===== src/rtl/pipe_hazard_ctrl_if.sv =====
// Hazard-controller bundle: ID/EXE/MEM register-use info in, pipeline controls,
// forwarding selects, FSM state and performance counters out.
interface pipe_hazard_ctrl_if #(
    parameter int CNT_W = 16
);
    logic [4:0]       id_rs;
    logic [4:0]       id_rt;
    logic             id_use_rs;
    logic             id_use_rt;
    logic [4:0]       exe_rn;
    logic [4:0]       mem_rn;
    logic             exe_wreg;
    logic             mem_wreg;
    logic             exe_m2reg;
    logic             mem_m2reg;
    logic [1:0]       pcsource;
    logic             ext_stall;

    logic             wpcir;
    logic             id_bubble;
    logic             if_flush;
    logic             pipe_hold;
    logic [1:0]       fwda;
    logic [1:0]       fwdb;
    logic [CNT_W-1:0] cycle_cnt;
    logic [CNT_W-1:0] stall_cnt;
    logic [CNT_W-1:0] flush_cnt;
    logic [1:0]       state;

    // Pipeline side: supplies register-use info, consumes the controls.
    modport master (
        output id_rs, id_rt, id_use_rs, id_use_rt,
        output exe_rn, mem_rn, exe_wreg, mem_wreg, exe_m2reg, mem_m2reg,
        output pcsource, ext_stall,
        input  wpcir, id_bubble, if_flush, pipe_hold, fwda, fwdb,
        input  cycle_cnt, stall_cnt, flush_cnt, state
    );

    modport slave (
        input  id_rs, id_rt, id_use_rs, id_use_rt,
        input  exe_rn, mem_rn, exe_wreg, mem_wreg, exe_m2reg, mem_m2reg,
        input  pcsource, ext_stall,
        output wpcir, id_bubble, if_flush, pipe_hold, fwda, fwdb,
        output cycle_cnt, stall_cnt, flush_cnt, state
    );
endinterface


===== src/rtl/pipe_hazard_ctrl.sv =====
// Five-stage pipeline hazard control: forwarding, load-use stall, branch flush, freeze.
// Controls are zero-latency combinational; state and saturating counters update on the edge.
module pipe_hazard_ctrl #(
    parameter int CNT_W = 16
) (
    input  logic Clock,
    input  logic Resetn,
    pipe_hazard_ctrl_if.slave hz
);
    typedef enum logic [1:0] {
        RUN      = 2'b00,
        LU_STALL = 2'b01,
        FREEZE   = 2'b10
    } state_t;

    state_t           state;
    logic [CNT_W-1:0] cycle_cnt;
    logic [CNT_W-1:0] stall_cnt;
    logic [CNT_W-1:0] flush_cnt;

    logic             lu_hazard;
    logic [1:0]       fwd_rs;
    logic [1:0]       fwd_rt;
    logic             wpcir;
    logic             id_bubble;
    logic             if_flush;
    logic             pipe_hold;
    logic [1:0]       fwda;
    logic [1:0]       fwdb;

    // A load in EXE cannot forward yet; only ALU results are taken from EXE.
    function automatic logic [1:0] fwd_sel(
        input logic       use_r,
        input logic [4:0] r,
        input logic [4:0] e_rn,
        input logic       e_wreg,
        input logic       e_m2reg,
        input logic [4:0] m_rn,
        input logic       m_wreg,
        input logic       m_m2reg
    );
        logic [1:0] sel;
        sel = 2'b00;
        if (use_r) begin
            if (e_wreg && !e_m2reg && e_rn != 5'd0 && e_rn == r)
                sel = 2'b01;
            else if (m_wreg && m_rn != 5'd0 && m_rn == r)
                sel = m_m2reg ? 2'b11 : 2'b10;
        end
        return sel;
    endfunction

    always_comb begin
        fwd_rs = fwd_sel(hz.id_use_rs, hz.id_rs, hz.exe_rn, hz.exe_wreg, hz.exe_m2reg,
                         hz.mem_rn, hz.mem_wreg, hz.mem_m2reg);
        fwd_rt = fwd_sel(hz.id_use_rt, hz.id_rt, hz.exe_rn, hz.exe_wreg, hz.exe_m2reg,
                         hz.mem_rn, hz.mem_wreg, hz.mem_m2reg);
        lu_hazard = hz.exe_wreg && hz.exe_m2reg && hz.exe_rn != 5'd0 &&
                    ((hz.id_use_rs && hz.exe_rn == hz.id_rs) ||
                     (hz.id_use_rt && hz.exe_rn == hz.id_rt));
    end

    // Freeze beats load-use, which beats flush: a stalled branch re-resolves next cycle.
    always_comb begin
        wpcir     = 1'b1;
        id_bubble = 1'b0;
        if_flush  = 1'b0;
        pipe_hold = 1'b0;
        fwda      = fwd_rs;
        fwdb      = fwd_rt;
        if (Resetn) begin
            fwda = 2'b00;
            fwdb = 2'b00;
        end else if (hz.ext_stall) begin
            pipe_hold = 1'b1;
            wpcir     = 1'b0;
        end else if (lu_hazard) begin
            wpcir     = 1'b0;
            id_bubble = 1'b1;
        end else begin
            if_flush  = (hz.pcsource != 2'b00);
        end
    end

    always_ff @(posedge Clock) begin
        if (Resetn) begin
            state     <= RUN;
            cycle_cnt <= '0;
            stall_cnt <= '0;
            flush_cnt <= '0;
        end else begin
            if (hz.ext_stall)
                state <= FREEZE;
            else if (lu_hazard)
                state <= LU_STALL;
            else
                state <= RUN;

            if (cycle_cnt != '1)
                cycle_cnt <= cycle_cnt + 1'b1;
            if (!wpcir && stall_cnt != '1)
                stall_cnt <= stall_cnt + 1'b1;
            if (if_flush && flush_cnt != '1)
                flush_cnt <= flush_cnt + 1'b1;
        end
    end

    assign hz.wpcir     = wpcir;
    assign hz.id_bubble = id_bubble;
    assign hz.if_flush  = if_flush;
    assign hz.pipe_hold = pipe_hold;
    assign hz.fwda      = fwda;
    assign hz.fwdb      = fwdb;
    assign hz.cycle_cnt = cycle_cnt;
    assign hz.stall_cnt = stall_cnt;
    assign hz.flush_cnt = flush_cnt;
    assign hz.state     = state;
endmodule


===== src/flat_wrapper.sv =====
// flat-port wrapper written by rule: the top's interface ports become plain ports
module pipe_hazard_ctrl_flat 
#(
    parameter int CNT_W = 16
)
  (Clock, Resetn, hz_id_rs, hz_id_rt, hz_id_use_rs, hz_id_use_rt, hz_exe_rn, hz_mem_rn, hz_exe_wreg, hz_mem_wreg, hz_exe_m2reg, hz_mem_m2reg, hz_pcsource, hz_ext_stall, hz_wpcir, hz_id_bubble, hz_if_flush, hz_pipe_hold, hz_fwda, hz_fwdb, hz_cycle_cnt, hz_stall_cnt, hz_flush_cnt, hz_state);
  pipe_hazard_ctrl_if #(.CNT_W(CNT_W)) hz_i ();
  input  logic Clock;
  input  logic Resetn;
  input wire logic [$bits(hz_i.id_rs)-1:0] hz_id_rs;
  input wire logic [$bits(hz_i.id_rt)-1:0] hz_id_rt;
  input wire logic [$bits(hz_i.id_use_rs)-1:0] hz_id_use_rs;
  input wire logic [$bits(hz_i.id_use_rt)-1:0] hz_id_use_rt;
  input wire logic [$bits(hz_i.exe_rn)-1:0] hz_exe_rn;
  input wire logic [$bits(hz_i.mem_rn)-1:0] hz_mem_rn;
  input wire logic [$bits(hz_i.exe_wreg)-1:0] hz_exe_wreg;
  input wire logic [$bits(hz_i.mem_wreg)-1:0] hz_mem_wreg;
  input wire logic [$bits(hz_i.exe_m2reg)-1:0] hz_exe_m2reg;
  input wire logic [$bits(hz_i.mem_m2reg)-1:0] hz_mem_m2reg;
  input wire logic [$bits(hz_i.pcsource)-1:0] hz_pcsource;
  input wire logic [$bits(hz_i.ext_stall)-1:0] hz_ext_stall;
  output wire logic [$bits(hz_i.wpcir)-1:0] hz_wpcir;
  output wire logic [$bits(hz_i.id_bubble)-1:0] hz_id_bubble;
  output wire logic [$bits(hz_i.if_flush)-1:0] hz_if_flush;
  output wire logic [$bits(hz_i.pipe_hold)-1:0] hz_pipe_hold;
  output wire logic [$bits(hz_i.fwda)-1:0] hz_fwda;
  output wire logic [$bits(hz_i.fwdb)-1:0] hz_fwdb;
  output wire logic [$bits(hz_i.cycle_cnt)-1:0] hz_cycle_cnt;
  output wire logic [$bits(hz_i.stall_cnt)-1:0] hz_stall_cnt;
  output wire logic [$bits(hz_i.flush_cnt)-1:0] hz_flush_cnt;
  output wire logic [$bits(hz_i.state)-1:0] hz_state;
  assign hz_i.id_rs = hz_id_rs;
  assign hz_i.id_rt = hz_id_rt;
  assign hz_i.id_use_rs = hz_id_use_rs;
  assign hz_i.id_use_rt = hz_id_use_rt;
  assign hz_i.exe_rn = hz_exe_rn;
  assign hz_i.mem_rn = hz_mem_rn;
  assign hz_i.exe_wreg = hz_exe_wreg;
  assign hz_i.mem_wreg = hz_mem_wreg;
  assign hz_i.exe_m2reg = hz_exe_m2reg;
  assign hz_i.mem_m2reg = hz_mem_m2reg;
  assign hz_i.pcsource = hz_pcsource;
  assign hz_i.ext_stall = hz_ext_stall;
  assign hz_wpcir = hz_i.wpcir;
  assign hz_id_bubble = hz_i.id_bubble;
  assign hz_if_flush = hz_i.if_flush;
  assign hz_pipe_hold = hz_i.pipe_hold;
  assign hz_fwda = hz_i.fwda;
  assign hz_fwdb = hz_i.fwdb;
  assign hz_cycle_cnt = hz_i.cycle_cnt;
  assign hz_stall_cnt = hz_i.stall_cnt;
  assign hz_flush_cnt = hz_i.flush_cnt;
  assign hz_state = hz_i.state;
  pipe_hazard_ctrl #(.CNT_W(CNT_W)) u_core (.Clock(Clock), .Resetn(Resetn), .hz(hz_i));
endmodule

===== config.mk =====
export PLATFORM = ihp-sg13g2
export DESIGN_NAME = pipe_hazard_ctrl_flat
export DESIGN_NICKNAME = d
export VERILOG_FILES = /design/src/rtl/pipe_hazard_ctrl_if.sv /design/src/rtl/pipe_hazard_ctrl.sv /design/src/flat_wrapper.sv
export SDC_FILE = /design/constraint.sdc
export NUM_CORES = 1
export LEC_CHECK = 0
export BUFFER_PORTS_ARGS = -buffer_cell sg13g2_buf_4
export CORE_MARGIN = 20
export CORE_UTILIZATION = 45
export CTS_CLUSTER_SIZE = 6
export DETAILED_ROUTE_END_ITERATION = 7
export HOLD_SLACK_MARGIN = 0.02
export PLACE_DENSITY = 0.74
export SETUP_SLACK_MARGIN = 0.15
export SLEW_MARGIN = 10
export SYNTH_ARGS = -nofsm -noshare
export SYNTH_HDL_FRONTEND = slang
export SYNTH_SLANG_ARGS = --single-unit

===== constraint.sdc =====
create_clock -name Clock -period 2.15 [get_ports Clock]
set_clock_uncertainty 0.1 [all_clocks]
set_input_delay 0.1075 -clock Clock [delete_from_list [all_inputs] [get_ports Clock]]
set_output_delay 0.1075 -clock Clock [all_outputs]
set_load 0.005 [all_outputs]

==> flow_metrics.py, run 1 <==
metrics = {
    "status": {
        "status": "complete, no violations",
    },
    "layout": {
        "antenna_cells": 0,
        "syn2layout_area_growth_pct": 34.4,
        "layout-drive-gt1-share": 0.203,
        "nNetsFinal": 530,
    },
    "global_routing": {
        "grt_usage": 0.0701,
        "grt_pass1_vias": 2765,
        "grt_overflow": 0,
        "grt_max_degree": 9,
        "antenna_found_initial": 0,
        "grt_pass1_wl_um": 17300,
    },
    "setup_path": {
        "crit_slowest_cell": "o21ai_1",
        "path_delay_family": "compound AO/OA/AOI/OAI gates",
        "cpMostUsedCell": "buf_4",
        "cp_slowest_stage_delay_ns": 0.34,
        "cp_cell_sequence": "buf_4 -> xor2_1 -> nor3_1 -> a22oi_1 -> o21ai_1 -> buf_4 -> buf_1 -> inv_1 -> buf_4",
        "path_class": "in2out",
        "start_kind": "primary input",
        "path_buf_inv": 5,
        "critPathMaxFanout": 8,
        "critPathRequiredTime_ns": 1.94,
        "crit_arrival_ns": 1.47,
        "endpoint_kind": "output port",
    },
    "detailed_routing": {
        "vias": 2782,
        "dr.pass1.iters": 4,
        "viasPerCell": 5.53,
        "drc": 0,
        "totalWireLength_um": 11200,
        "antenna_left": 0,
        "wl_per_cell_um": 22.3,
        "drtIter0Drc": 213,
    },
    "timing": {
        "fin_crit_sh": 0.778,
        "relSlewSlack": 0.847,
        "setup_viol": 0,
        "rsz0062_at_grt": "false",
        "drv_fanout": 0,
        "finalMaxSlewViolations": 0,
        "hold_viol": 0,
        "setup_ws_ns": 0.476,
        "fin_setup_tns_ns": 0,
        "fmax_mhz": 598,
        "tightestPinTransition_ns": 0.383,
        "period_needed_ns": 1.67,
    },
    "synthesis": {
        "yosysMostFrequentCell": "dfrbpq_1",
        "synth_top_area_frac": 0.455,
        "synthCells": 346,
        "synth-seq-cells": 50,
        "syn-cell-area_um2": 5390,
        "synth_warnings": 1,
        "yosysUniqueCellTypes": 30,
        "synthTopCellsByArea": "dfrbpq_1, nor2_1, xor2_1",
        "synthFlopType": "dfrbpq_1",
        "synth_area_per_cell_um2": 15.6,
        "ys_seq_area_frac": 0.455,
        "yosysTopAreaCell": "dfrbpq_1",
        "synthTopCellsByCount": "dfrbpq_1, nor2_1, nand3_1, a21oi_1, inv_1",
    },
    "die": {
        "io-pin-count": 89,
        "tapCellCount": 0,
        "die_w_um": 149,
        "rows": 28,
        "die-height_um": 149,
        "die-area_um2": 22300,
        "core_um2": 11500,
        "initial_core_util": 0.467,
    },
    "clock_tree": {
        "cts.clk_slew.worst_paths_ns": 0.05,
        "clock_tree.buffer_depth": 2,
        "cts_root_buf": "buf_4",
        "cts_max_level": 3,
        "cts_resized": 0,
        "postCtsHoldBufs": 2,
        "clk_latency_ns": 0.24,
        "cts_buffers": 9,
        "cts_tree": "done",
        "cts_sinks": 50,
        "postCtsSetupRepairBufs": 0,
    },
    "power_and_ir_drop": {
        "seqPwrFrac": 0.712,
        "clkPwrFrac": 0.208,
        "ir_worst_vdd_v": 0.00217,
        "comb_power_share": 0.080,
        "power_switching_share": 0.162,
        "p_per_area_nw_per_um2": 247,
        "p_int_w": 0.00150,
        "p_leak_nw": 307,
        "netSwitchingPower_w": 0.000290,
    },
    "place": {
        "gp_congestion": 0.597,
        "port_buffers": 88,
        "post-dp-hpwl_um": 9280,
        "post-place-ws_ns": 0.384,
    },
    "min_path": {
        "hold_class": "in2reg",
    },
    "job": {
        "max_cap_viol_count": 0,
    },
}
[cell families (layout without fill, tap and decap cells)]
| group | count (synthesis) | in the layout | share of synthesized area |
|---|---|---|---|
| simple gates | 170 | 170 | 0.295 |
| flops | 50 | 50 | 0.455 |
| compound gates | 49 | 49 | 0.0895 |
| buf+inv | 35 | 143 | 0.0407 |
| xor+xnor | 29 | 29 | 0.0781 |
| mux | 12 | 12 | 0.0404 |
| other cells | 1 | 50 | 0.00135 |
[cells in the final DEF (no fill, tap or decap), drive strengths merged, types with 8 or more instances in the layout]
cell type	netlist	routed
dfrbpq	50	50
nand4	10	10
inv	22	28
nand2	20	20
o21ai	16	16
buf	13	113
tiehi	1	50
mux2	12	12
xnor2	10	10
and4	8	8
nand3	24	24
a21oi	22	22
nor3	21	21
xor2	19	19
nor2b	17	17
nor2	38	38
nor4	10	10
[final cells by class]
class                      count  area, um^2
tie                           50         363
timing repair buffer         106        1430
multi-input combinational    260        2710
sequential                    50        2450
fill                         622        4290
clock inverter                 6        32.7
clock buffer                   9         131
inverter                      22         120
[worst paths after layout]
path,startpoint,endpoint,slack [ns],cells past startpoint
hold / removal,Resetn,u_core.hz.stall_cnt[3]$_SDFFE_PP0P_,0.08,3
setup reg to reg,u_core.hz.stall_cnt[1]$_SDFFE_PP0P_,u_core.hz.stall_cnt[2]$_SDFFE_PP0P_,0.48,6
setup / recovery,hz_id_rs[3],hz_if_flush,0.48,9
hold reg to reg,u_core.hz.cycle_cnt[15]$_SDFFE_PP0P_,u_core.hz.cycle_cnt[14]$_SDFFE_PP0P_,0.23,2
[sequential cells by signal, summed over array words and instances (netlist names)]
signal               cells
u_core.hz.cycle_cnt     16
u_core.hz.stall_cnt     16
u_core.hz.flush_cnt     16
u_core.hz.state          2
[power by group through the flow]
stage	logic, W	registers, W	clock network [W]
floorplan	0.0000681	0.00129	0
global placement	0.000137	0.00129	0
detailed placement	0.000140	0.00129	0
CTS	0.000142	0.00127	0.000381
global route	0.000158	0.00127	0.000420
finish	0.000143	0.00127	0.000372
[worst min-delay path: stages]
cell	delay, ns
buf_4	0.07
buf_1	0.15
a21oi_1	0.06
[routing by layer]
layer | GRT usage | wire [um]
Metal5 | 0 | 0
Metal4 | 0 | 449
Metal3 | 0.108 | 4870
Metal2 | 0.182 | 5900
[metrics by stage]
stage / cell area, um^2 / util / power, W / hold slack (ns) / cells
final: 7240 / 0.628 / 0.00179 / 0.0844 / 503
after global routing: 7240 / 0.628 / 0.00185 / 0.0729 / 503
after CTS: 7240 / 0.628 / 0.00180 / 0.0746 / 503
after detailed placement: 7050 / 0.611 / 0.00143 / 0.174 / 486
after global placement: 7050 / 0.611 / 0.00143 / 0.170 / 486
after floorplan: 5740 / - / 0.00136 / 0.0689 / 395
No activity file was read; power rests on OpenSTA's default activity.
==> run 2, diff against run 1 <==
==> constraint.sdc (replaced) <==
create_clock -name Clock -period 1.7 [get_ports Clock]
set_clock_uncertainty 0.1 [all_clocks]
set_input_delay 0.085 -clock Clock [delete_from_list [all_inputs] [get_ports Clock]]
set_output_delay 0.085 -clock Clock [all_outputs]
set_load 0.005 [all_outputs]
==> flow_metrics.py, run 2 (same netlist as run 1, synthesis figures left out) <==
metrics = {
    "timing": {
        "period_needed_ns": 1.47,
        "fin_crit_sh": 0.864,
        "hold_viol": 0,
        "setup_viol": 0,
        "relSlewSlack": 0.899,
        "fmax_mhz": 681,
        "setup_ws_ns": 0.232,
        "finalMaxSlewViolations": 0,
        "rsz0062_at_grt": "false",
        "drv_fanout": 0,
        "fin_setup_tns_ns": 0,
        "tightestPinTransition_ns": 0.254,
    },
    "global_routing": {
        "grt_pass1_vias": 2763,
        "grt_max_degree": 9,
        "grt_usage": 0.0694,
        "antenna_found_initial": 0,
        "grt_pass1_wl_um": 17400,
        "grt_overflow": 0,
    },
    "layout": {
        "multi_input_area_um2": 2730,
        "layout_common_cells": "buf_4, tiehi, dfrbpq_1, nor2_1, inv_1",
        "syn2layout_area_growth_pct": 36.7,
        "nNetsFinal": 541,
        "final_common_cell": "buf_4",
        "seq_area_um2": 2450,
        "antenna_cells": 0,
        "layout-drive-gt1-share": 0.218,
        "top_regs": "u_core.hz.cycle_cnt: 16 flops, u_core.hz.flush_cnt: 16 flops, u_core.hz.stall_cnt: 16 flops",
        "final_cell_area_um2": 7360,
        "final_util": 0.639,
        "final.fill_count": 599,
    },
    "power_and_ir_drop": {
        "p_total_w": 0.00227,
        "p_per_area_nw_per_um2": 308,
        "p_leak_nw": 304,
        "ir_worst_vdd_v": 0.00558,
    },
    "die": {
        "die_w_um": 149,
        "io-pin-count": 89,
        "tapCellCount": 0,
        "die-area_um2": 22300,
        "die-height_um": 149,
        "rows": 28,
        "initial_core_util": 0.467,
        "core_um2": 11500,
    },
    "setup_path": {
        "critPathRequiredTime_ns": 1.71,
        "regToRegStartpoint": "u_core.hz.stall_cnt[0]$_SDFFE_PP0P_",
        "critPathMaxFanout": 6,
        "r2r_cells": 9,
        "rrSetupSlack_ns": 0.23,
        "crit_arrival_ns": 1.48,
        "path_class": "reg2reg",
        "endpoint_kind": "flop",
        "r2r_end": "u_core.hz.stall_cnt[7]$_SDFFE_PP0P_",
        "start_kind": "flop",
    },
    "detailed_routing": {
        "drc": 0,
        "wl_per_cell_um": 22.1,
        "drtIter0Drc": 145,
        "metal4_length_um": 94,
        "totalWireLength_um": 11300,
        "dr.pass1.iters": 4,
        "wl_metal3_um": 4990,
        "antenna_left": 0,
        "wl_metal2_um": 6260,
        "vias": 2737,
        "viasPerCell": 5.32,
    },
    "min_path": {
        "min_from": "Resetn",
        "hold_class": "in2reg",
        "min_path_cells": 3,
        "holdPathEnd": "u_core.hz.state[1]$_SDFF_PP0_",
    },
    "job": {
        "max_cap_viol_count": 0,
    },
    "place": {
        "place_area_um2": 7060,
        "gp_congestion": 0.595,
        "post-place-ws_ns": 0.0288,
        "post-dp-hpwl_um": 9200,
        "port_buffers": 88,
    },
    "status": {
        "status": "complete, no violations",
    },
    "clock_tree": {
        "cts_sinks": 50,
        "clock_tree.buffer_depth": 2,
        "cts_tree": "done",
        "clk_latency_ns": 0.23,
        "cts_root_buf": "buf_4",
        "cts_buffers": 9,
        "cts_max_level": 3,
        "cts.clk_slew.worst_paths_ns": 0.05,
    },
}
## run 2: changes by cell type in the layout (fill, tap and decap cells not counted), sizes merged
cell | before | now
buf | 113 | 124
## run 2: per-stage QoR
| stage | hold WS, ns | cells |
|---|---|---|
| floorplan | 0.0464 | 395 |
| global placement | 0.148 | 489 |
| detailed placement | 0.154 | 489 |
| CTS | 0.0504 | 511 |
| global route | 0.0724 | 514 |
| finish | 0.0718 | 514 |
## run 2: layout make-up
cell class	instances	area share
clock buffers	9	0.0177
clock inverters	6	0.00443
inverters	22	0.0163
multi-input cells	260	0.371
flip-flops and latches	50	0.333
tie cells	50	0.0493
repair buffers	117	0.208
## run 2: layer usage
metal | vias to the layer above | track usage | part of all wire
Metal3 | 23 | 0.109 | 0.44
Metal5 | - | 0 | 0
Metal4 | 0 | 0 | 0.0083
Metal2 | 1190 | 0.176 | 0.55
Metal1 | 1524 | - | -
## run 2: power by group
part | switching [W] | total (W) | internal [W]
Sequential | 0.0000103 | 0.00161 | 0.00160
Clock | 0.000269 | 0.000476 | 0.000206
Combinational | 0.0000926 | 0.000183 | 0.0000898
Total | 0.000372 | 0.00227 | 0.00190
## run 2: worst max-delay path by stage
stage,startpoint,to,depth (start not counted)
after floorplan,u_core.hz.stall_cnt[2]$_SDFFE_PP0P_,u_core.hz.stall_cnt[10]$_SDFFE_PP0P_,6
after global placement,u_core.hz.stall_cnt[2]$_SDFFE_PP0P_,u_core.hz.stall_cnt[10]$_SDFFE_PP0P_,5
after detailed placement,u_core.hz.stall_cnt[2]$_SDFFE_PP0P_,u_core.hz.stall_cnt[10]$_SDFFE_PP0P_,5
after CTS,u_core.hz.stall_cnt[7]$_SDFFE_PP0P_,u_core.hz.stall_cnt[3]$_SDFFE_PP0P_,7
after global routing,u_core.hz.cycle_cnt[1]$_SDFFE_PP0P_,u_core.hz.cycle_cnt[12]$_SDFFE_PP0P_,6
final,u_core.hz.stall_cnt[0]$_SDFFE_PP0P_,u_core.hz.stall_cnt[7]$_SDFFE_PP0P_,9
## run 2: repair_timing
action,CTS,global route
pin swaps,3,4
endpoints found under the hold margin,2,0
hold buffers,2,0
setup endpoints to repair,14,19
resized for setup,0,7
setup buffers,5,3
## run 2: worst max-delay path, cell delays in order, from the launching register on
cell,delay [ns]
dfrbpq_1,0.23
and4_2,0.20
nand4_1,0.13
buf_4,0.12
nor4_2,0.16
nor4_2,0.08
buf_2,0.11
buf_1,0.08
xnor2_1,0.09
nor2_1,0.05
==> run 3, diff against run 2 <==
--- a/config.mk
+++ b/config.mk
@@ -6,6 +6,7 @@
 export NUM_CORES = 1
 export LEC_CHECK = 0
 export BUFFER_PORTS_ARGS = -buffer_cell sg13g2_buf_4
+export CORE_ASPECT_RATIO = 1.4
 export CORE_MARGIN = 20
 export CORE_UTILIZATION = 45
 export CTS_CLUSTER_SIZE = 6
==> constraint.sdc (replaced) <==
create_clock -name Clock -period 1.41 [get_ports Clock]
set_clock_uncertainty 0.1 [all_clocks]
set_input_delay 0.0705 -clock Clock [delete_from_list [all_inputs] [get_ports Clock]]
set_output_delay 0.0705 -clock Clock [all_outputs]
set_load 0.005 [all_outputs]
==> flow_metrics.py, run 3 (same netlist as run 1, synthesis figures left out) <==
metrics = {
    "status": {
        "status": "complete, but fails checks",
        "violations": "setup timing",
    },
    "setup_path": {
        "cp_cell_sequence": "and4_2 -> nand4_1 -> buf_2 -> buf_1 -> nor3_2 -> nand3_1 -> buf_4 -> nand4_1 -> mux2_1",
        "path_buf_inv": 3,
        "path_delay_family": "simple AND/OR/NAND/NOR gates",
        "r2r_end": "u_core.hz.stall_cnt[2]$_SDFFE_PP0P_",
        "critPathRequiredTime_ns": 1.43,
        "r2r_cells": 9,
        "crit_slowest_cell": "dfrbpq_1",
        "critPathLaunch": "u_core.hz.stall_cnt[3]$_SDFFE_PP0P_",
        "cp_slowest_stage_delay_ns": 0.19,
        "rrSetupSlack_ns": -0.04,
        "start_kind": "flop",
        "crit_arrival_ns": 1.47,
        "endpoint_kind": "flop",
        "path_class": "reg2reg",
        "cpMostUsedCell": "nand4_1",
        "regToRegStartpoint": "u_core.hz.stall_cnt[3]$_SDFFE_PP0P_",
        "critPathMaxFanout": 5,
    },
    "detailed_routing": {
        "totalWireLength_um": 13400,
        "antenna_left": 0,
        "dr.pass1.iters": 4,
        "metal4_length_um": 644,
        "wl_metal3_um": 5300,
        "drc": 0,
        "top_layer": "Metal4",
        "vias": 3190,
        "drtIter0Drc": 176,
        "wl_metal2_um": 7440,
        "viasPerCell": 5.43,
        "wl_per_cell_um": 22.8,
    },
    "clock_tree": {
        "cts_sinks": 50,
        "cts_tree": "done",
        "clock_tree.buffer_depth": 2,
        "cts_buffers": 9,
        "cts.clk_slew.worst_paths_ns": 0.05,
        "cts_max_level": 3,
        "clk_latency_ns": 0.23,
        "cts_root_buf": "buf_4",
    },
    "place": {
        "place_area_um2": 7290,
        "post-dp-hpwl_um": 9910,
        "port_buffers": 88,
        "gp_congestion": 0.622,
    },
    "power_and_ir_drop": {
        "p_per_area_nw_per_um2": 340,
        "ir_worst_vdd_v": 0.00323,
        "p_leak_nw": 262,
        "p_total_w": 0.00278,
    },
    "layout": {
        "final_util": 0.711,
        "syn2layout_area_growth_pct": 51.8,
        "final_cell_area_um2": 8180,
        "final_common_cell": "buf_4",
        "layout_common_cells": "buf_4, buf_1, tiehi, dfrbpq_1, nor2_1",
        "top_regs": "u_core.hz.cycle_cnt: 16 flops, u_core.hz.flush_cnt: 16 flops, u_core.hz.stall_cnt: 16 flops",
        "antenna_cells": 0,
        "nNetsFinal": 614,
        "layout-drive-gt1-share": 0.289,
    },
    "min_path": {
        "hold_class": "in2reg",
        "min_path_cells": 3,
        "min_from": "Resetn",
        "holdPathEnd": "u_core.hz.stall_cnt[7]$_SDFFE_PP0P_",
    },
    "die": {
        "die-height_um": 169,
        "tapCellCount": 0,
        "core_um2": 11500,
        "die_w_um": 132,
        "io-pin-count": 89,
        "initial_core_util": 0.469,
        "rows": 33,
        "die-area_um2": 22500,
    },
    "global_routing": {
        "antenna_found_initial": 0,
        "grt_pass1_vias": 3014,
        "grt_usage": 0.0786,
        "grt_overflow": 0,
        "grt_max_degree": 9,
        "grt_pass1_wl_um": 19700,
    },
    "timing": {
        "finalMaxSlewViolations": 0,
        "setup_viol": 11,
        "rsz0062_at_grt": "true",
        "hold_viol": 0,
        "period_needed_ns": 1.45,
        "relSlewSlack": 0.903,
        "tightestPinTransition_ns": 0.242,
        "drv_fanout": 0,
        "fin_crit_sh": 1.03,
        "setup_ws_ns": -0.0433,
        "fmax_mhz": 688,
    },
    "job": {
        "max_cap_viol_count": 0,
    },
}
-- run 3: worst max path at each step --
stage | end | slack [ns] | cells after the start
floorplan | u_core.hz.stall_cnt[10]$_SDFFE_PP0P_ | 0.01 | 6
global placement | u_core.hz.stall_cnt[10]$_SDFFE_PP0P_ | -0.04 | 6
detailed placement | u_core.hz.stall_cnt[10]$_SDFFE_PP0P_ | -0.07 | 6
CTS | u_core.hz.stall_cnt[10]$_SDFFE_PP0P_ | -0.01 | 8
global route | u_core.hz.stall_cnt[4]$_SDFFE_PP0P_ | -0.13 | 9
finish | u_core.hz.stall_cnt[2]$_SDFFE_PP0P_ | -0.04 | 9
-- run 3: stage by stage --
| stage | setup slack, ns | instances | TNS, ns | hold slack [ns] |
|---|---|---|---|---|
| global route | -0.132 | 588 | -1.27 | 0.0551 |
| finish | -0.0433 | 588 | -0.269 | 0.0510 |
| detailed placement | -0.0716 | 518 | -0.162 | 0.130 |
| global placement | -0.0369 | 518 | -0.0388 | 0.133 |
| CTS | -0.00958 | 553 | -0.00963 | 0.0405 |
| floorplan | 0.0113 | 395 | 0 | 0.0319 |
-- run 3: timing repair --
| item | CTS | global route |
|---|---|---|
| pin swaps | 15 | 31 |
| endpoints found under the hold margin | 2 | 0 |
| setup buffers | 17 | 35 |
| hold buffers | 2 | 0 |
| setup endpoints to repair | 39 | 43 |
| resized for setup | 19 | 43 |
-- run 3: cell type report --
cell class / instances / area, um^2
flip-flops and latches: 50 / 2470
tie cells: 50 / 363
clock buffers: 10 / 138
multi-input cells: 260 / 2910
inverters: 22 / 120
clock inverters: 6 / 32.7
fillers: 555 / 3320
repair buffers: 190 / 2140
-- run 3: tightest hold or removal path, cell delays in order --
cell and delay [ns]:
buf_4 0.08, buf_1 0.14, nor2_1 0.06
-- run 3: report_power, final --
| part | switching [W] | internal, W | total, W |
|---|---|---|---|
| Combinational | 0.000132 | 0.000125 | 0.000258 |
| Clock | 0.000331 | 0.000257 | 0.000588 |
| Sequential | 0.00000639 | 0.00193 | 0.00194 |
-- run 3: metal layers --
| metal | global-route usage | vias to the layer above |
|---|---|---|
| Metal1 | - | 1671 |
| Metal2 | 0.219 | 1416 |
| Metal3 | 0.108 | 103 |
| Metal4 | 0.00148 | 0 |
| Metal5 | 0 | - |
